$ cat src/rtl/rob_commit.sv
// rob_commit: in-order retirement buffer in front of a dual-write-port register file.
// Entries are allocated in program order at the tail and completed out of order by two result
// buses. Up to two completed head entries retire per cycle.
//
// Ports
//   clk_i, rst_ni            clock (posedge), asynchronous active-low reset
//   flush_i                  synchronous discard of every entry
//   alloc_valid_i/_wen_i/_dest_i, alloc_ready_o, alloc_tag_o   dispatch interface
//   cdb{0,1}_valid_i/_tag_i/_data_i                          result buses (cdb0 wins on clash)
//   commit_we_o/_reg_o/_data_o, commit_we2_o/_reg2_o/_data2_o register file write ports
//   count_o, empty_o         occupancy
module rob_commit #(
    parameter int unsigned DEPTH  = 8,
    parameter int unsigned TAG_W  = 3,
    parameter int unsigned DATA_W = 32
) (
    input  logic              clk_i,
    input  logic              rst_ni,
    input  logic              flush_i,
    input  logic              alloc_valid_i,
    input  logic              alloc_wen_i,
    input  logic [4:0]        alloc_dest_i,
    output logic              alloc_ready_o,
    output logic [TAG_W-1:0]  alloc_tag_o,
    input  logic              cdb0_valid_i,
    input  logic [TAG_W-1:0]  cdb0_tag_i,
    input  logic [DATA_W-1:0] cdb0_data_i,
    input  logic              cdb1_valid_i,
    input  logic [TAG_W-1:0]  cdb1_tag_i,
    input  logic [DATA_W-1:0] cdb1_data_i,
    output logic              commit_we_o,
    output logic [4:0]        commit_reg_o,
    output logic [DATA_W-1:0] commit_data_o,
    output logic              commit_we2_o,
    output logic [4:0]        commit_reg2_o,
    output logic [DATA_W-1:0] commit_data2_o,
    output logic [TAG_W:0]    count_o,
    output logic              empty_o
);

    localparam logic [TAG_W:0] FullCnt = (TAG_W + 1)'(DEPTH);

    logic [DEPTH-1:0]  busy_q, busy_d;
    logic [DEPTH-1:0]  done_q, done_d;
    logic [DEPTH-1:0]  wen_q, wen_d;
    logic [4:0]        dest_q [DEPTH];
    logic [4:0]        dest_d [DEPTH];
    logic [DATA_W-1:0] data_q [DEPTH];
    logic [DATA_W-1:0] data_d [DEPTH];
    logic [TAG_W-1:0]  head_q, head_d;
    logic [TAG_W-1:0]  tail_q, tail_d;
    logic [TAG_W:0]    count_q, count_d;

    logic [TAG_W-1:0]  head1;
    logic              ret0, ret1;
    logic [1:0]        n_ret;
    logic              alloc_fire;
    logic              w0, w1;

    assign head1 = head_q + TAG_W'(1);
    assign ret0  = busy_q[head_q] & done_q[head_q];
    assign ret1  = ret0 & busy_q[head1] & done_q[head1];
    // ret1 implies ret0, so the retire count is {ret1, ret0 ^ ret1}
    assign n_ret = {ret1, ret0 ^ ret1};

    // Registered count only: entries retiring this cycle do not free space until next cycle.
    assign alloc_ready_o = (count_q < FullCnt) & ~flush_i;
    assign alloc_fire    = alloc_valid_i & alloc_ready_o;
    assign alloc_tag_o   = tail_q;
    assign count_o       = count_q;
    assign empty_o       = (count_q == '0);

    always_comb begin
        busy_d  = busy_q;
        done_d  = done_q;
        wen_d   = wen_q;
        dest_d  = dest_q;
        data_d  = data_q;
        head_d  = head_q;
        tail_d  = tail_q;
        count_d = count_q;
        if (flush_i) begin
            busy_d  = '0;
            done_d  = '0;
            head_d  = '0;
            tail_d  = '0;
            count_d = '0;
        end else begin
            // cdb1 applied first so cdb0 overwrites it when both name the same entry
            if (cdb1_valid_i && busy_q[cdb1_tag_i] && !done_q[cdb1_tag_i]) begin
                done_d[cdb1_tag_i] = 1'b1;
                data_d[cdb1_tag_i] = cdb1_data_i;
            end
            if (cdb0_valid_i && busy_q[cdb0_tag_i] && !done_q[cdb0_tag_i]) begin
                done_d[cdb0_tag_i] = 1'b1;
                data_d[cdb0_tag_i] = cdb0_data_i;
            end
            if (ret0) begin
                busy_d[head_q] = 1'b0;
                done_d[head_q] = 1'b0;
            end
            if (ret1) begin
                busy_d[head1] = 1'b0;
                done_d[head1] = 1'b0;
            end
            // The tail entry is never busy when allocation is possible, so it cannot collide
            // with a retire or a completion above.
            if (alloc_fire) begin
                busy_d[tail_q] = 1'b1;
                done_d[tail_q] = 1'b0;
                wen_d[tail_q]  = alloc_wen_i & (alloc_dest_i != 5'd0);
                dest_d[tail_q] = alloc_dest_i;
                tail_d         = tail_q + TAG_W'(1);
            end
            head_d  = head_q + TAG_W'(n_ret);
            count_d = count_q + (TAG_W + 1)'(alloc_fire) - (TAG_W + 1)'(n_ret);
        end
    end

    always_ff @(posedge clk_i or negedge rst_ni) begin
        if (!rst_ni) begin
            busy_q  <= '0;
            done_q  <= '0;
            wen_q   <= '0;
            head_q  <= '0;
            tail_q  <= '0;
            count_q <= '0;
        end else begin
            busy_q  <= busy_d;
            done_q  <= done_d;
            wen_q   <= wen_d;
            head_q  <= head_d;
            tail_q  <= tail_d;
            count_q <= count_d;
        end
    end

    // Payload is only observed while its entry is busy, so it needs no reset.
    always_ff @(posedge clk_i) begin
        dest_q <= dest_d;
        data_q <= data_d;
    end

    // Oldest writing entry on port 1, younger on port 2; port 2 never used without port 1.
    always_comb begin
        w0             = ret0 & wen_q[head_q] & ~flush_i;
        w1             = ret1 & wen_q[head1] & ~flush_i;
        commit_we_o    = 1'b0;
        commit_reg_o   = '0;
        commit_data_o  = '0;
        commit_we2_o   = 1'b0;
        commit_reg2_o  = '0;
        commit_data2_o = '0;
        if (w0) begin
            commit_we_o   = 1'b1;
            commit_reg_o  = dest_q[head_q];
            commit_data_o = data_q[head_q];
            if (w1) begin
                commit_we2_o   = 1'b1;
                commit_reg2_o  = dest_q[head1];
                commit_data2_o = data_q[head1];
            end
        end else if (w1) begin
            commit_we_o   = 1'b1;
            commit_reg_o  = dest_q[head1];
            commit_data_o = data_q[head1];
        end
    end

endmodule
$ cat config.mk
export PLATFORM = ihp-sg13g2
export DESIGN_NAME = rob_commit
export DESIGN_NICKNAME = d
export VERILOG_FILES = /design/src/rtl/rob_commit.sv
export SDC_FILE = /design/constraint.sdc
export NUM_CORES = 1
export LEC_CHECK = 0
export BUFFER_PORTS_ARGS = -buffer_cell sg13g2_buf_2
export CAP_MARGIN = 40
export CORE_UTILIZATION = 40
export CTS_CLUSTER_SIZE = 6
export DETAILED_ROUTE_END_ITERATION = 6
export PLACE_DENSITY = 0.67
export REMOVE_ABC_BUFFERS = 1
export SLEW_MARGIN = 40
export SYNTH_ARGS = -nofsm -noshare
export SYNTH_HDL_FRONTEND = slang
export SYNTH_SLANG_ARGS = --single-unit
$ cat constraint.sdc
create_clock -name clk_i -period 2.1 [get_ports clk_i]
set_clock_uncertainty 0.1 [all_clocks]
set_input_delay 0.105 -clock clk_i [delete_from_list [all_inputs] [get_ports clk_i]]
set_output_delay 0.105 -clock clk_i [all_outputs]
set_load 0.01 [all_outputs]
$ cat ihp-sg13g2_excerpts/config.mk
# From ihp-sg13g2/config.mk (excerpt)
# A value set with ?= is a default, which the design's own settings replace.
export DONT_USE_CELLS += \
sg13g2_lgcp_1 \
sg13g2_sighold \
sg13g2_slgcp_1 \
sg13g2_dfrbp_2
export IO_PLACER_V ?= Metal2
export IO_PLACER_H ?= Metal3
export CORE_MARGIN ?= 17.5
export PLACE_DENSITY ?= 0.65
export MIN_ROUTING_LAYER    ?= Metal2
export MAX_ROUTING_LAYER    ?= Metal5
$ cat ihp-sg13g2_excerpts/tech.lef
# From ihp-sg13g2/lef/sg13g2_tech.lef (excerpt)
LAYER Metal2
  TYPE ROUTING ;
  DIRECTION VERTICAL ;
  PITCH 0.48 ;
  WIDTH 0.20 ;
END Metal2
LAYER Metal3
  TYPE ROUTING ;
  DIRECTION HORIZONTAL ;
  PITCH 0.42 ;
  WIDTH 0.20 ;
END Metal3
LAYER Metal4
  TYPE ROUTING ;
  DIRECTION VERTICAL ;
  PITCH 0.48 ;
  WIDTH 0.20 ;
END Metal4
LAYER Metal5
  TYPE ROUTING ;
  DIRECTION HORIZONTAL ;
  PITCH 0.42 ;
  WIDTH 0.20 ;
END Metal5
# From ihp-sg13g2/lef/sg13g2_stdcell.lef (excerpt)
SITE CoreSite
  CLASS CORE ;
  SIZE 0.48 BY 3.78 ;
END CoreSite
$ cat ihp-sg13g2_excerpts/setRC.tcl
# From ihp-sg13g2/setRC.tcl (excerpt)
# kohm/um and pF/um, for estimates until the routed wires are extracted.
set_layer_rc -layer Metal2 -resistance 2.53519E-03 -capacitance 1.69121E-04
set_layer_rc -layer Metal3 -resistance 1.54329E-03 -capacitance 1.82832E-04
set_layer_rc -layer Metal4 -resistance 6.31424E-04 -capacitance 1.66454E-04
set_layer_rc -layer Metal5 -resistance 6.84051E-04 -capacitance 8.57431E-05
set_wire_rc -signal -resistance 2.07259E-03 -capacitance 1.73072E-04
set_wire_rc -clock -resistance 2.48603E-03 -capacitance 1.44812E-04
$ cat ihp-sg13g2_excerpts/cells.lib
/* Excerpt of the cell library that the flow read, with its values unchanged. Cells: for some kinds
   of gate, the type with the most total area after synthesis of run 1. It also covers part of the
   worst setup path after layout of run 1. Some of that path's arcs have their delay table, with
   only the index points near the path's slews and loads. Where several tables fit an arc's edges,
   the slowest sets its delay; tables that set no delay on this path are left out. Everything else
   is left out. */
/* ihp-sg13g2/lib/sg13g2_stdcell_typ_1p20V_25C.lib */
library (sg13g2_stdcell_typ_1p20V_25C) {
  delay_model : table_lookup;
  capacitive_load_unit (1,pf);
  leakage_power_unit : "1pW";
  time_unit : "1ns";
  voltage_unit : "1V";
  input_threshold_pct_fall : 50;
  input_threshold_pct_rise : 50;
  nom_temperature : 25;
  nom_voltage : 1.2;
  output_threshold_pct_fall : 50;
  output_threshold_pct_rise : 50;
  slew_lower_threshold_pct_fall : 20;
  slew_lower_threshold_pct_rise : 20;
  slew_upper_threshold_pct_fall : 80;
  slew_upper_threshold_pct_rise : 80;
  operating_conditions (sg13g2_stdcell_typ_1p20V_25C) {
    process : 1;
    temperature : 25;
    voltage : 1.2;
  }
  lu_table_template (TIMING_DELAY_7x7ds1) {
    variable_1 : input_net_transition;
    variable_2 : total_output_net_capacitance;
  }
  cell (sg13g2_a21o_1) {
    area : 12.7008;
    pin (X) {
      direction : "output";
      function : "((A1*A2)+B1)";
      max_capacitance : 0.3;
      timing () {
        related_pin : "A1";
        timing_sense : positive_unate;
        timing_type : combinational;
        when : "!B1";
        cell_rise (TIMING_DELAY_7x7ds1) {
          index_1 ("0.0186, 0.0966, 0.174");
          index_2 ("0.001, 0.0234, 0.039");
          values ( \
            "0.0807687, 0.15146, 0.195473", \
            "0.116643, 0.187459, 0.231451", \
            "0.142067, 0.214006, 0.258032" \
          );
        }
      }
    }
    pin (A1) {
      direction : "input";
      capacitance : 0.00271758;
    }
    pin (A2) {
      direction : "input";
      capacitance : 0.00280734;
    }
    pin (B1) {
      direction : "input";
      capacitance : 0.00263163;
    }
  }
  cell (sg13g2_a22oi_1) {
    area : 10.8486;
    cell_leakage_power : 138.865;
    pin (Y) {
      direction : "output";
      function : "!((A1*A2)+(B1*B2))";
      max_capacitance : 0.3;
    }
    pin (A1) {
      direction : "input";
      capacitance : 0.00310361;
    }
    pin (A2) {
      direction : "input";
      capacitance : 0.00309569;
    }
    pin (B1) {
      direction : "input";
      capacitance : 0.00303787;
    }
    pin (B2) {
      direction : "input";
      capacitance : 0.00301539;
    }
  }
  cell (sg13g2_buf_8) {
    area : 23.5872;
    pin (X) {
      direction : "output";
      function : "A";
      max_capacitance : 2.4;
      timing () {
        related_pin : "A";
        timing_sense : positive_unate;
        timing_type : combinational;
        cell_fall (TIMING_DELAY_7x7ds1) {
          index_1 ("0.0186, 0.0966");
          index_2 ("0.001, 0.1872, 0.312");
          values ( \
            "0.0630408, 0.128584, 0.164302", \
            "0.100198, 0.166951, 0.202729" \
          );
        }
      }
    }
    pin (A) {
      direction : "input";
      capacitance : 0.00856578;
    }
  }
  cell (sg13g2_dfrbpq_1) {
    area : 48.9888;
    cell_leakage_power : 510.516;
    pin (Q) {
      direction : "output";
      function : "IQ";
      max_capacitance : 0.3;
    }
    pin (CLK) {
      direction : "input";
      capacitance : 0.00276968;
    }
    pin (D) {
      direction : "input";
      capacitance : 0.00141962;
    }
    pin (RESET_B) {
      direction : "input";
      capacitance : 0.00508666;
    }
    ff (IQ,IQN) {
      clear : "RESET_B'";
      clocked_on : "CLK";
      next_state : "D";
    }
  }
  cell (sg13g2_mux2_1) {
    area : 18.144;
    cell_leakage_power : 246.339;
    pin (X) {
      direction : "output";
      function : "(!S*A0)+(S*A1)";
      max_capacitance : 0.3;
      timing () {
        related_pin : "A0";
        timing_sense : positive_unate;
        timing_type : combinational;
        cell_rise (TIMING_DELAY_7x7ds1) {
          index_1 ("0.0186, 0.0966, 0.174");
          index_2 ("0.001, 0.0234, 0.039");
          values ( \
            "0.0777625, 0.147273, 0.190965", \
            "0.112718, 0.182556, 0.226343", \
            "0.136505, 0.207222, 0.25115" \
          );
        }
      }
    }
    pin (A0) {
      direction : "input";
      capacitance : 0.00278055;
    }
    pin (A1) {
      direction : "input";
      capacitance : 0.00288461;
    }
    pin (S) {
      direction : "input";
      capacitance : 0.00505031;
    }
  }
  cell (sg13g2_nand2_1) {
    area : 7.2576;
    cell_leakage_power : 81.2456;
    pin (Y) {
      direction : "output";
      function : "!(A*B)";
      max_capacitance : 0.3;
    }
    pin (A) {
      direction : "input";
      capacitance : 0.00288593;
    }
    pin (B) {
      direction : "input";
      capacitance : 0.00297812;
    }
  }
  cell (sg13g2_nand3b_1) {
    area : 12.7008;
    pin (Y) {
      direction : "output";
      function : "!(!A_N*B*C)";
      max_capacitance : 0.3;
      timing () {
        related_pin : "A_N";
        timing_sense : positive_unate;
        timing_type : combinational;
        cell_fall (TIMING_DELAY_7x7ds1) {
          index_1 ("0.0186, 0.0966");
          index_2 ("0.001, 0.0234, 0.039");
          values ( \
            "0.0761481, 0.214057, 0.307378", \
            "0.107709, 0.245637, 0.339225" \
          );
        }
      }
    }
    pin (A_N) {
      direction : "input";
      capacitance : 0.00222256;
    }
    pin (B) {
      direction : "input";
      capacitance : 0.00297309;
    }
    pin (C) {
      direction : "input";
      capacitance : 0.00298984;
    }
  }
  cell (sg13g2_nor2_1) {
    area : 7.2576;
    cell_leakage_power : 82.9235;
    pin (Y) {
      direction : "output";
      function : "!(A+B)";
      max_capacitance : 0.3;
    }
    pin (A) {
      direction : "input";
      capacitance : 0.00304068;
    }
    pin (B) {
      direction : "input";
      capacitance : 0.00291906;
    }
  }
  cell (sg13g2_nor2_2) {
    area : 10.8864;
    pin (Y) {
      direction : "output";
      function : "!(A+B)";
      max_capacitance : 0.3;
      timing () {
        related_pin : "A";
        timing_sense : negative_unate;
        timing_type : combinational;
        cell_rise (TIMING_DELAY_7x7ds1) {
          index_1 ("0.0186, 0.0966, 0.174");
          index_2 ("0.001, 0.0234, 0.039");
          values ( \
            "0.0393946, 0.106203, 0.15156", \
            "0.0627281, 0.136898, 0.183051", \
            "0.0745904, 0.16073, 0.209575" \
          );
        }
      }
    }
    pin (A) {
      direction : "input";
      capacitance : 0.00580332;
    }
    pin (B) {
      direction : "input";
      capacitance : 0.00560432;
    }
  }
}
Word level (Yosys, flattened, before mapping)
Index checks and enable logic that the tools add are counted.
{ "op_classes": {"n_addsub": 5, "n_mul": 0, "n_div": 0, "magnitude_cmp": 19, "eq_ne": 0, "shifts": 0, "mux": 84, "bitwise_logic": 28, "reduce_logical": 18} }
{ "ops": {"columns": ["operator", "n"], "rows": [
  ["$mux W256", 3],
  ["$bwmux W256", 2],
  ["$mux W32", 9],
  ["$bmux W32 S3", 2],
  ["$demux W32 S3", 2],
  ["$mux W8", 16],
  ["$and A8 B8 Y8", 5],
  ["$bwmux W40", 1],
  ["$mux W5", 8],
  ["$bmux W1 S3", 10],
  ["$bmux W5 S3", 2],
  ["$not A8 Y8", 3],
  ["$or A8 B8 Y8", 3],
  ["$ge A4 B4 Y1 const B", 5],
  ["$lt A3 B4 Y1 const B", 5],
  ["$not A3 Y4", 5],
  ["$mux W1", 18],
  ["$demux W1 S3", 5],
  ["$demux W5 S3", 1],
  ["$ge A3 B1 Y1 const B", 5],
  ["$logic_and A1 B1 Y1", 12],
  ["$lt A4 B1 Y1 const B", 3],
  ["$and A1 B1 Y1", 10],
  ["$mux W3", 3],
  ["14 further kinds", 16]
]} }
{ "totals": {"regBits": 330, "latchBits": 0, "ram_bits": 0, "mem_bits_ro": 0, "input_bits": 82, "out_inout_bits": 85, "elab_cells": 176, "memories": 0} }

Logic depth before layout (Yosys ltp)
Gate-level depths: netlist of run 1.
{ "depth": {"depth_word": 19, "mapped_depth": 13, "ltp_nobuf": 7} }

Least setup slack after synthesis of run 1
No wires, ideal clock.
{ "synth_timing": {"kind": "register to output", "from": "register head_q[1]", "to": "output commit_data_o[13]", "arrival_time_ns": 1.405, "setup_slack_ns": 0.490, "path_stages_with_launch": 14, "path_cell_list": "dfrbpq_1 -> buf_16 -> and3_1 -> buf_2 -> a21oi_1 -> mux4_1 -> buf_8 -> inv_2 -> nand3b_1 -> buf_4 -> or2_1 -> buf_8 -> buf_16 -> o21ai_1"} }
{ "synth_between": {"elab_chain_len": 9, "elab_cells_between_ends": 30} }
{ "synth_lines": {"columns": ["item", "line", "text"], "rows": [
  ["start: declaration", "50", "logic [TAG_W-1:0] head_q, head_d;"],
  ["start signal: assignment", "125", "head_q <= '0;"],
  ["start signal: assignment", "132", "head_q <= head_d;"],
  ["$add A3 B1 Y3 or $bmux W1 S3 (tied branches)", "60, 61", null],
  ["$bmux W1 S3 or $mux W1 (tied branches)", "62, 61", null],
  ["$mux W1 (not written as such) or $and A1 B1 Y1 (tied branches)", "62, 61", null],
  ["$and A1 B1 Y1 (2 in series)", "62", "assign ret1 = ret0 & busy_q[head1] & done_q[head1];"],
  ["$and A1 B1 Y1 (2 in series)", "147", "w1 = ret1 & wen_q[head1] & ~flush_i;"],
  ["$mux W32", "163", "end else if (w1) begin"],
  ["$mux W32 (*)", "154", "if (w0) begin"],
  ["end: declaration", "33", "output logic [DATA_W-1:0] commit_data_o,"]
]} }
Every way passes the cells marked *; elsewhere a longest branch is shown, timed or not. The select of a mux whose other input is x is not followed.

Final worst setup path of run 1
{ "layout_timing": {"from": "register head_q[1]", "to": "output commit_reg_o[4]"} }
{ "layout_between": {"elab_chain_len": 9, "elab_cells_between_ends": 30} }
{ "layout_lines": {"columns": ["item", "line", "text"], "rows": [
  ["$add A3 B1 Y3 or $bmux W1 S3 (tied branches)", "60, 61", null],
  ["$bmux W1 S3 or $mux W1 (tied branches)", "62, 61", null],
  ["$mux W1 (not written as such) or $and A1 B1 Y1 (tied branches)", "62, 61", null],
  ["$and A1 B1 Y1 (2 in series)", "62", null],
  ["$and A1 B1 Y1 (2 in series)", "147", null],
  ["$mux W5", "163", null],
  ["$mux W5 (*)", "154", null],
  ["end: declaration", "32", "output logic [4:0] commit_reg_o,"]
]} }
Marks and branches as above.

Use of the excerpt's cells after synthesis of run 1
{ "synth_cells_by_type": {"columns": ["cell", "n", "total_area_um2"], "rows": [
  ["dfrbpq_1", 330, 16166.3],
  ["mux2_1", 265, 4808.2],
  ["nand2_1", 335, 2431.3],
  ["nor2_1", 264, 1916.0],
  ["a22oi_1", 131, 1421.2],
  ["buf_8", 30, 707.6],
  ["a21o_1", 24, 304.8],
  ["nand3b_1", 8, 101.6],
  ["nor2_2", 2, 21.8],
  ["other types (30)", 931, 10382.0],
  ["total", 2320, 38260.7]
]} }

Cell delays on the worst setup path of the routed design of run 1
Extracted parasitics: loads include the wires, and delays are computed at the effective capacitance, not at the whole load.
{ "layout_launch": {"kind": "register to output", "launch_clk_at_ns": 0.2822} }
{ "layout_arcs": {"columns": ["cell", "pins", "edges", "wire_delay_in_ns", "input_slew_ns", "load_cap_pF", "cell_delay_ns", "t_out_ns"], "rows": [
  ["dfrbpq_2", "CLK to Q", "rise to fall", 0.0000, 0.0227, 0.0280, 0.2053, 0.4875],
  ["buf_8", "A to X", "fall to fall", 0.0004, 0.0554, 0.0497, 0.0975, 0.5854],
  ["buf_2", "A to X", "fall to fall", 0.0006, 0.0339, 0.0154, 0.0876, 0.6736],
  ["nand3b_1", "A_N to Y", "fall to fall", 0.0001, 0.0359, 0.0117, 0.1488, 0.8225],
  ["nand3_1", "B to Y", "fall to rise", 0.0002, 0.1297, 0.0041, 0.0758, 0.8984],
  ["mux2_1", "A0 to X", "rise to rise", 0.0000, 0.0544, 0.0099, 0.1214, 1.0199],
  ["nand3_1", "A to Y", "rise to fall", 0.0001, 0.0564, 0.0080, 0.1006, 1.1206],
  ["nand3b_1", "A_N to Y", "fall to fall", 0.0001, 0.0912, 0.0132, 0.1807, 1.3014],
  ["buf_2", "A to X", "fall to fall", 0.0001, 0.1408, 0.0115, 0.1256, 1.4271],
  ["nor2_2", "A to Y", "fall to rise", 0.0001, 0.0340, 0.0196, 0.1006, 1.5278],
  ["buf_8", "A to X", "rise to rise", 0.0001, 0.0990, 0.0633, 0.1172, 1.6451],
  ["buf_2", "A to X", "rise to rise", 0.0026, 0.0462, 0.0077, 0.0796, 1.7272],
  ["a21o_1", "A1 to X", "rise to rise", 0.0000, 0.0282, 0.0064, 0.1023, 1.8295],
  ["buf_2", "A to X", "rise to rise", 0.0001, 0.0406, 0.0166, 0.0905, 1.9201]
]} }
{ "layout_capture": {"arrival_time_ns": 1.9204, "t_required_ns": 1.8950, "setup_slack_ns": -0.0254} }

==> run_results.csv, run 1 <==
group,metric,value,unit
clock_tree,cts_buffers,64,
routing,via_count,18636,
critical_path,crit_fanout,7,
pwr,p_leak,3320,nW
die,rows,81,
global_routing,grt_antenna_before_repair,0,
global_routing,grt_use_total,10.3,%
critical_path,cp.arrival,1.92,ns
hold_path,whs_path_depth,3,
sta,fmax,470,MHz
pwr,p_int,14.6,mW
die,n_tap_cell,0,
critical_path,crit_buf_inv,6,
cells_and_area,final_common_cell,"nand2_1",
run_status,violations,"negative setup slack",
routing,dr.pass1.iters,5,
clock_tree,cts_sinks,330,
cells_and_area,antenna-diode-count,0,
placement,gp_congestion,0.515,
synthesis,synth-xor-area-share,0.341,%
pwr,pwr-share-comb,8.7,%
sta,maxSlewViolCount,0,
die,dieArea,119000,um^2
routing,drtIter0Drc,964,
sta,rsz0062_at_grt,"yes",
sta,fin_crit_sh,101,%
clock_tree,cts_buffer_depth,3,
placement,hpwl,73100,um
placement,portBuffers,166,
critical_path,critPathMostFrequentCell,"buf_2",
clock_tree,clkLatencyLatePin,0.28,ns
critical_path,start_kind,"flip-flop",
routing,metal3_length,43300,um
cells_and_area,layout_common_cells,"nand2_1, dfrbpq_1, tiehi",
clock_tree,cts_tree,"built",
routing,drc,0,
cells_and_area,drive_gt1_share,12.4,%
critical_path,required,1.89,ns
critical_path,slowest_stage,"dfrbpq_2",
synthesis,yosys.area.top_type_share,42.3,%
clock_tree,cts_root_buf,"buf_16",
die,core-area,94500,um^2
sta,tightest_slew,0.845,ns
die,pin_count,167,
synthesis,yosys.area_share.simple,18.5,%
pwr,swShare,17.9,%
pwr,power_switching,3.19,mW
pwr,ir_drop,21500,uV
synthesis,synth_warnings,1,
critical_path,crit_path_end_kind,"primary output",
sta,drv_fanout,0,
synthesis,synthMuxAreaShare,19.1,%
cells_and_area,seqCellArea,16200,um^2
sta,relSlewSlack,66.3,%
synthesis,synth_compound_area_share,10.2,%
cells_and_area,syn2layout_area_growth,20.5,%
die,start_util,40.5,%
sta,setup_ws,-0.0254,ns
sta,finalSetupTns,-0.251,ns
clock_tree,clk_pin_slew_worst_paths,0.02,ns
synthesis,ys.flop_type,"dfrbpq_1",
cells_and_area,nets,3033,
cells_and_area,nFillCells,5438,
routing,wl_metal2,48200,um
run,drv_cap,0,
synthesis,yosysUniqueCellTypes,39,
pwr,p_clk_share,37.4,%
synthesis,ys_seq_area_share,42.3,%
die,die_width,344,um
routing,wl_per_cell,32.5,um
routing,ant_nets,0,
synthesis,synth_top_area_cell,"dfrbpq_1",
routing,wl,95800,um
global_routing,grt_pass1_wl,142000,um
critical_path,max_stage_delay,0.21,ns
synthesis,ys_top_cells_by_area,"dfrbpq_1, mux2_1, mux4_1",
global_routing,grt_pass1_vias,18793,
global_routing,grt.overflow.total,0,
critical_path,critPathTopFamily,"buffers and inverters",
sta,finalHoldViolations,0,
sta,setup_violations,17,
critical_path,path_cells,"buf_8, buf_2, nand3b_1, nand3_1, mux2_1, nand3_1, nand3b_1, buf_2, nor2_2, buf_8, buf_2, a21o_1, buf_2",
pwr,power.share.sequential,53.9,%
critical_path,worst-path-stages,13,
pwr,power,17.8,mW
global_routing,grt_max_degree,9,
die,die_y,344,um
critical_path,r2r_cells,7,
synthesis,netlist_area,38300,um^2
critical_path,critPathKind,"reg -> out",
clock_tree,htreeDepth,3,
synthesis,synth_comb_area_leader,"multiplexers",
cells_and_area,multi_input_area,18500,um^2
hold_path,hold_class,"in -> reg",
pwr,power_density,386,nW/um^2
routing,via_per_inst,6.32,
synthesis,ys_ff_latch,330,
routing,route.metal4.wl,4290,um
sta,fin_crit,2.13,ns
run_status,status,"finished with violations",
synthesis,syn_avg_cell_area,16.5,um^2
synthesis,synth_cells,2320,
-- power groups by stage --
stage / registers [mW] / clock network [mW] / logic (mW)
after global routing: 9.65 / 6.90 / 1.70
after floorplan: 9.54 / 0 / 1.01
after detailed placement: 9.66 / 0 / 1.42
after CTS: 9.60 / 6.66 / 1.53
final: 9.60 / 6.66 / 1.55
after global placement: 9.63 / 0 / 1.37
-- sequential cells by signal, indices dropped and copies added (netlist names) --
signal / count
done_q: 8
dest_q: 40
wen_q: 8
alloc_tag_o: 3
data_q: 256
count_o: 4
busy_q: 8
head_q: 3
-- what timing repair did --
item | CTS | global route
resized for setup | 53 | 43
endpoints found under the setup margin | 74 | 101
pin swaps | 1 | 16
endpoints found under the hold margin | 252 | 0
setup buffers | 41 | 7
hold buffers | 76 | 0
-- stage by stage --
stage	instance area, um^2	setup slack (ns)	hold slack [ns]	std cells	utilization, %
2_1_floorplan	37400	-3.79	0.0577	2336	-
3_3_place_gp	41100	0.0622	0.170	2768	43.5
3_5_place_dp	41100	0.0208	0.173	2768	43.5
4_1_cts	45800	-0.0148	0.0223	2950	48.5
5_1_grt	46100	-0.210	0.0348	2950	48.8
6_report	46100	-0.0254	0.0671	2950	48.8
-- Yosys cell counts, types with 5 or more instances --
| master | number |
|---|---|
| nand2_1 | 335 |
| dfrbpq_1 | 330 |
| mux2_1 | 265 |
| nor2_1 | 264 |
| buf_1 | 158 |
| a22oi_1 | 131 |
| o21ai_1 | 122 |
| inv_1 | 111 |
| nor3_1 | 73 |
| mux4_1 | 65 |
| buf_2 | 63 |
| and2_1 | 52 |
| a21oi_1 | 51 |
| nand2b_1 | 46 |
| nand3_1 | 45 |
| a221oi_1 | 39 |
| buf_8 | 30 |
| a21o_1 | 24 |
| nor2b_1 | 24 |
| buf_4 | 21 |
| and3_1 | 10 |
| nor4_1 | 9 |
| nand3b_1 | 8 |
| buf_16 | 7 |
| nand4_1 | 6 |
| xnor2_1 | 6 |
| or2_1 | 5 |
-- cell type report --
cell class | instances | area share, %
clock buffer | 65 | 6.40
multi-input combinational | 1595 | 40.1
sequential | 330 | 35.1
timing repair buffer | 549 | 12.4
tie | 296 | 4.66
inverter | 115 | 1.38
-- final timing paths --
| check | end | slack (ns) | start |
|---|---|---|---|
| max in group asynchronous | busy_q[1]$_DFF_PN0_ | 0.97 | rst_ni |
| max reg2reg | data_q[230]$_DFFE_PN_ | 0.05 | done_q[0]$_DFF_PN0_ |
| min | count_o[3]$_DFF_PN0_ | 0.07 | flush_i |
| min reg2reg | data_q[205]$_DFFE_PN_ | 0.18 | data_q[205]$_DFFE_PN_ |
| min in group asynchronous | wen_q[7]$_DFFE_PN0P_ | 0.36 | rst_ni |
| max | commit_reg_o[4] | -0.03 | head_q[1]$_DFF_PN0_ |
-- worst min-delay path, stage by stage --
cell	delay, ns
buf_2	0.11
nor2_1	0.08
mux2_1	0.12
-- metal layers --
layer	share of wire, %	vias to the layer above	GRT usage, %
Metal1	-	9211	-
Metal2	50	8764	24.4
Metal3	45	655	17.0
Metal4	4.5	6	0.359
Metal5	0.13	-	0.0669
-- cells by family (layout without fill, tap and decap cells) --
logic type / count (synthesis) / in the layout
buffers and inverters: 394 / 729
flip-flops: 330 / 330
AO/OA/AOI/OAI: 369 / 369
other: 1 / 296
multiplexers: 331 / 331
XOR/XNOR: 9 / 9
AND/OR/NAND/NOR: 886 / 886
Power figures use the tool's default switching activity.
==> run 2, diff against run 1 <==
--- a/config.mk
+++ b/config.mk
@@ -10,7 +10,7 @@
 export CORE_UTILIZATION = 40
 export CTS_CLUSTER_SIZE = 6
 export DETAILED_ROUTE_END_ITERATION = 6
-export PLACE_DENSITY = 0.67
+export PLACE_DENSITY = 0.69
 export REMOVE_ABC_BUFFERS = 1
 export SLEW_MARGIN = 40
 export SYNTH_ARGS = -nofsm -noshare
==> constraint.sdc (replaced) <==
create_clock -name clk_i -period 1.9 [get_ports clk_i]
set_clock_uncertainty 0.1 [all_clocks]
set_input_delay 0.095 -clock clk_i [delete_from_list [all_inputs] [get_ports clk_i]]
set_output_delay 0.095 -clock clk_i [all_outputs]
set_load 0.01 [all_outputs]
==> run 2 against run 1 <==
Against the previous run:
- the run still ends with negative setup slack unresolved
- first-iteration DRC count unchanged
- largest cell class unchanged
- critical path depth unchanged
- hold slack better by 0.012 ns
==> run_results.csv, run 2 (synthesized netlist as in run 1, its figures left out) <==
group,metric,value,unit
cells_and_area,drive_gt1_share,13.0,%
critical_path,cp.arrival,1.92,ns
sta,fmax,474,MHz
placement,hpwl,73200,um
critical_path,crit_buf_inv,6,
clock_tree,cts_tree,"built",
sta,fin_crit,2.11,ns
cells_and_area,top_register,"data_q",
clock_tree,htreeDepth,3,
pwr,p_leak,3320,nW
critical_path,crit_path_end_kind,"primary output",
clock_tree,cts_buffer_depth,3,
sta,maxSlewViolCount,0,
global_routing,grt_antenna_before_repair,0,
sta,relSlewSlack,79.6,%
global_routing,grt.overflow.total,0,
die,core-area,94500,um^2
cells_and_area,nets,3039,
pwr,ir_drop,8620,uV
sta,setup_violations,74,
die,pin_count,167,
critical_path,required,1.70,ns
routing,via_per_inst,6.22,
critical_path,r2r-start,"head_q[1]$_DFF_PN0_",
run,drv_cap,0,
routing,via_count,18390,
die,die_y,344,um
critical_path,slowest_stage,"dfrbpq_2",
critical_path,start_kind,"flip-flop",
critical_path,r2r_end,"count_o[3]$_DFF_PN0_",
routing,drc,0,
cells_and_area,syn2layout_area_growth,21.2,%
routing,dr.pass1.iters,5,
die,start_util,40.5,%
cells_and_area,largest_reg_flops,256,
global_routing,grt_max_degree,9,
sta,drv_fanout,0,
global_routing,grt_pass1_vias,18964,
sta,finalHoldViolations,0,
critical_path,regToRegSetupSlack,0.10,ns
cells_and_area,final_common_cell,"nand2_1",
placement,portBuffers,166,
critical_path,path_cells,"buf_1, and3_2, a221oi_1, nand2b_1, nand3_1, nand3b_1, buf_2, nor2b_2, buf_8, buf_16, buf_8, and2_1, buf_2",
cells_and_area,final_area,46400,um^2
run_status,status,"finished with violations",
hold_path,hold_end,"dest_q[12]$_DFFE_PP_",
hold_path,hp-start,"alloc_dest_i[2]",
hold_path,hold_class,"in -> reg",
routing,ant_nets,0,
placement,gp_congestion,0.501,
global_routing,grt_use_total,10.3,%
routing,wl_per_cell,32.2,um
critical_path,crit_fanout,7,
sta,rsz0062_at_grt,"yes",
clock_tree,cts_sinks,330,
pwr,power,19.6,mW
critical_path,critPathTopFamily,"simple AND/OR/NAND/NOR gates",
clock_tree,cts_root_buf,"buf_16",
routing,wl,95300,um
clock_tree,cts_buffers,64,
critical_path,critPathKind,"reg -> out",
hold_path,whs_path_depth,3,
critical_path,r2r_cells,9,
sta,tightest_slew,0.512,ns
clock_tree,clk_pin_slew_worst_paths,0.02,ns
cells_and_area,layout_common_cells,"nand2_1, dfrbpq_1, tiehi",
routing,drtIter0Drc,964,
sta,setup_ws,-0.211,ns
sta,fin_crit_sh,111,%
pwr,power_density,424,nW/um^2
die,die_width,344,um
global_routing,grt_pass1_wl,143000,um
sta,hold-worst-slack,0.0795,ns
critical_path,max_stage_delay,0.24,ns
clock_tree,clkLatencyLatePin,0.29,ns
placement,pre_cts_slack,-0.0612,ns
cells_and_area,top_regs,"data_q (256), dest_q (40)",
die,n_tap_cell,0,
placement,placed_cell_area,41600,um^2
cells_and_area,antenna-diode-count,0,
run_status,violations,"negative setup slack",
die,rows,81,
die,dieArea,119000,um^2
==> run 2: cell count changes in the layout (fill, tap and decap cells not counted), moves of 2 or more <==
cell / change
buf_16: +4
a21oi_2: -2
buf_8: +7
a21oi_1: +2
buf_2: -10
nor2b_2: +4
buf_4: +2
nor2b_1: -4
buf_1: +12
dlygate4sd3_1: -9
nand2_2: +5
nand2_1: -5
==> run 2: worst max path at each step <==
stage	start	to	slack, ns	cells past startpoint
2_1_floorplan	head_q[1]$_DFF_PN0_	commit_data2_o[0]	-3.98	7
3_3_place_gp	head_q[1]$_DFF_PN0_	commit_data2_o[5]	-0.03	12
3_5_place_dp	head_q[1]$_DFF_PN0_	commit_data2_o[5]	-0.06	11
4_1_cts	head_q[1]$_DFF_PN0_	commit_reg2_o[0]	-0.21	13
5_1_grt	head_q[1]$_DFF_PN0_	commit_reg2_o[2]	-0.36	13
6_report	head_q[1]$_DFF_PN0_	commit_reg2_o[0]	-0.21	13
==> run 2: final cells by class <==
type,instances,area (um^2)
Inverter,115,637
Multi-Input combinational cell,1595,18500
Tie cell,296,2150
Timing Repair Buffer,555,5950
Clock buffer,65,2950
Sequential cell,330,16200
Fill cell,5376,48100
==> run 2: per-layer routing <==
| metal | GRT usage [%] | vias to the layer above | wire length (um) |
|---|---|---|---|
| Metal5 | 0 | - | 57 |
| Metal4 | 0.470 | 7 | 3790 |
| Metal3 | 17.5 | 494 | 44300 |
| Metal2 | 23.7 | 8659 | 47100 |
| Metal1 | - | 9230 | - |
==> run 2: what timing repair did <==
action / in CTS / in global routing
endpoints found under the setup margin: 76 / 109
hold buffers: 67 / 0
setup buffers: 20 / 10
pin swaps: 12 / 4
hold endpoints to repair: 260 / 0
resized for setup: 69 / 20
==> run 2: through the flow <==
step | utilization [%] | instances | setup TNS (ns)
4_1_cts | 48.9 | 2950 | -11.88
5_1_grt | 49.1 | 2956 | -21.75
2_1_floorplan | - | 2336 | -392.09
3_3_place_gp | 44.0 | 2800 | -0.0441
3_5_place_dp | 44.0 | 2800 | -0.226
6_report | 49.1 | 2956 | -10.74
==> run 2: where the power goes <==
part           switching (mW)  internal (mW)
clock                    2.37           4.96
combinational           0.767          0.926
sequential              0.351           10.3
==> run 2: worst reg2reg max path, stage by stage, from the launching register on <==
cell and delay, ns:
dfrbpq_2 0.24, buf_8 0.11, nand2_2 0.05, xnor2_1 0.11, buf_1 0.24, mux2_1 0.27
nor3_1 0.13, a22oi_1 0.14, mux2_1 0.15, mux2_1 0.13
==> run 3, diff against run 2 <==
==> constraint.sdc (replaced) <==
create_clock -name clk_i -period 1.7 [get_ports clk_i]
set_clock_uncertainty 0.1 [all_clocks]
set_input_delay 0.085 -clock clk_i [delete_from_list [all_inputs] [get_ports clk_i]]
set_output_delay 0.085 -clock clk_i [all_outputs]
set_load 0.01 [all_outputs]
==> run 3 against run 2 <==
Against the previous run:
- the flow still finishes with violations (negative setup slack)
- register-to-register slack worse by 0.06 ns
- first-iteration DRC count grew 30%
- cell count rose by 1.6%
- final area rose by 1.5%
- critical path type unchanged
- critical endpoint is now commit_data2_o[0]
- highest routed layer unchanged
==> run_results.csv, run 3 (synthesized netlist as in run 1, its figures left out) <==
group,metric,value,unit
pwr,power_density,467,nW/um^2
placement,dpl.cell_count,2842,
die,core-area,94500,um^2
global_routing,grt_max_degree,9,
pwr,power_switching,3.90,mW
critical_path,crit_path_end_kind,"primary output",
sta,fin_crit,2.11,ns
cells_and_area,utilization,49.8,%
run,drv_cap,0,
routing,via_per_inst,6.25,
hold_path,hold_class,"in -> reg",
clock_tree,clkLatencyLatePin,0.29,ns
routing,route.metal4.wl,4880,um
critical_path,start_kind,"flip-flop",
routing,dr.pass1.iters,5,
cells_and_area,fin_cells,3002,
die,die_width,344,um
clock_tree,cts_sinks,330,
routing,ant_nets,0,
cells_and_area,largest_reg_flops,256,
cells_and_area,top_register,"data_q",
pwr,ir_drop,8560,uV
hold_path,whs_path_depth,3,
pwr,swShare,17.8,%
routing,wl_per_cell,32.2,um
sta,rsz0062_at_grt,"yes",
cells_and_area,drive_gt1_share,14.1,%
die,dieArea,119000,um^2
critical_path,r2r_cells,10,
critical_path,crit_fanout,6,
critical_path,critPathKind,"reg -> out",
cells_and_area,layout_common_cells,"nand2_1, dfrbpq_1, tiehi",
clock_tree,clk_pin_slew_worst_paths,0.02,ns
placement,placed_cell_area,42300,um^2
pwr,power,22.0,mW
sta,tightest_slew,0.378,ns
global_routing,grt_pass1_vias,18845,
sta,setup_ws,-0.407,ns
routing,drtIter0Drc,1257,
placement,gp_congestion,0.504,
sta,fin_crit_sh,124,%
pwr,p_leak,3290,nW
cells_and_area,final_common_cell,"nand2_1",
global_routing,grt_use_total,10.4,%
routing,wl,96700,um
sta,finalHoldViolations,0,
routing,drc,0,
sta,fmax,475,MHz
sta,drv_fanout,0,
die,n_tap_cell,0,
sta,relSlewSlack,84.9,%
global_routing,grt_pass1_wl,144000,um
pwr,pwr-share-comb,8.7,%
cells_and_area,syn2layout_area_growth,23.0,%
die,rows,81,
clock_tree,cts_root_buf,"buf_16",
die,start_util,40.5,%
sta,setup_violations,75,
die,pin_count,167,
pwr,p_clk_share,37.2,%
run_status,status,"finished with violations",
clock_tree,cts_buffers,64,
clock_tree,cts_buffer_depth,3,
cells_and_area,nets,3085,
routing,via_count,18769,
cells_and_area,final_area,47100,um^2
clock_tree,htreeDepth,3,
cells_and_area,antenna-diode-count,0,
pwr,power.share.sequential,54.0,%
placement,portBuffers,166,
critical_path,cp.arrival,1.92,ns
sta,maxSlewViolCount,0,
die,die_y,344,um
clock_tree,cts_tree,"built",
global_routing,grt.overflow.total,0,
routing,metal3_length,43100,um
global_routing,grt_antenna_before_repair,0,
placement,hpwl,73700,um
cells_and_area,top_regs,"data_q (256), dest_q (40)",
run_status,violations,"negative setup slack",
critical_path,required,1.51,ns
routing,wl_metal2,48600,um
pwr,p_int,18.1,mW
[run 3: changes by cell type in the layout (fill, tap and decap cells not counted), moves of 3 or more]
| cell | delta |
|---|---|
| buf_8 | +11 |
| nor2b_2 | -7 |
| buf_4 | +19 |
| nor3_2 | +3 |
| a21oi_2 | +3 |
| nand2_1 | +4 |
| buf_2 | +16 |
| nand2_2 | -4 |
| nor3_1 | -3 |
| nor2b_1 | +7 |
| a21oi_1 | -3 |
[run 3: final timing paths]
check | from | end | slack (ns)
worst max-delay path | head_q[1]$_DFF_PN0_ | commit_data2_o[0] | -0.41
worst min-delay path | flush_i | count_o[3]$_DFF_PN0_ | 0.06
worst max register to register | busy_q[3]$_DFF_PN0_ | data_q[38]$_DFFE_PN_ | 0.04
worst min register to register | data_q[202]$_DFFE_PN_ | data_q[202]$_DFFE_PN_ | 0.18
max in group asynchronous | rst_ni | busy_q[1]$_DFF_PN0_ | 0.73
min in group asynchronous | rst_ni | count_o[3]$_DFF_PN0_ | 0.31
[run 3: per-layer routing]
metal   track usage (%)  vias up  part of all wire (%)
Metal5                0        -                 0.096
Metal4            0.527        9                   5.1
Metal3             16.8      668                    45
Metal2             25.0     8757                    50
Metal1                -     9335                     -
[run 3: power by group through the flow]
stage / Sequential [mW] / Combinational [mW] / Clock, mW
6_report: 11.9 / 1.92 / 8.18
5_1_grt: 11.9 / 2.10 / 8.51
4_1_cts: 11.9 / 1.89 / 8.21
3_5_place_dp: 11.9 / 1.77 / 0
3_3_place_gp: 11.9 / 1.71 / 0
2_1_floorplan: 11.8 / 1.25 / 0
[run 3: layout make-up]
class | count | area [um^2]
repair buffers | 601 | 6630
fillers | 5317 | 47400
flip-flops and latches | 330 | 16200
tie cells | 296 | 2150
clock buffers | 65 | 2950
multi-input cells | 1595 | 18500
inverters | 115 | 637
[run 3: worst max-delay path: stages (launching register included)]
cell      delay, ns
dfrbpq_2       0.22
buf_8          0.09
nand3_1        0.13
and2_1         0.13
mux4_1         0.22
inv_2          0.04
nand3b_1       0.15
buf_1          0.12
nor2b_2        0.07
buf_2          0.10
buf_8          0.09
buf_8          0.08
nor2b_1        0.10
buf_2          0.09
[run 3: repair_timing]
| action | CTS | global route |
|---|---|---|
| setup buffers | 15 | 16 |
| endpoints found under the setup margin | 102 | 248 |
| resized for setup | 42 | 40 |
| hold buffers | 67 | 0 |
| endpoints found under the hold margin | 264 | 0 |
| pin swaps | 15 | 17 |
[run 3: stage by stage]
step / TNS, ns / hold slack, ns / worst slack [ns]
3_3_place_gp: -2.45 / 0.170 / -0.0811
6_report: -26.11 / 0.0563 / -0.407
2_1_floorplan: -446.80 / 0.0377 / -4.17
3_5_place_dp: -7.35 / 0.174 / -0.154
4_1_cts: -28.34 / 0.00194 / -0.447
5_1_grt: -38.10 / 0.0191 / -0.544
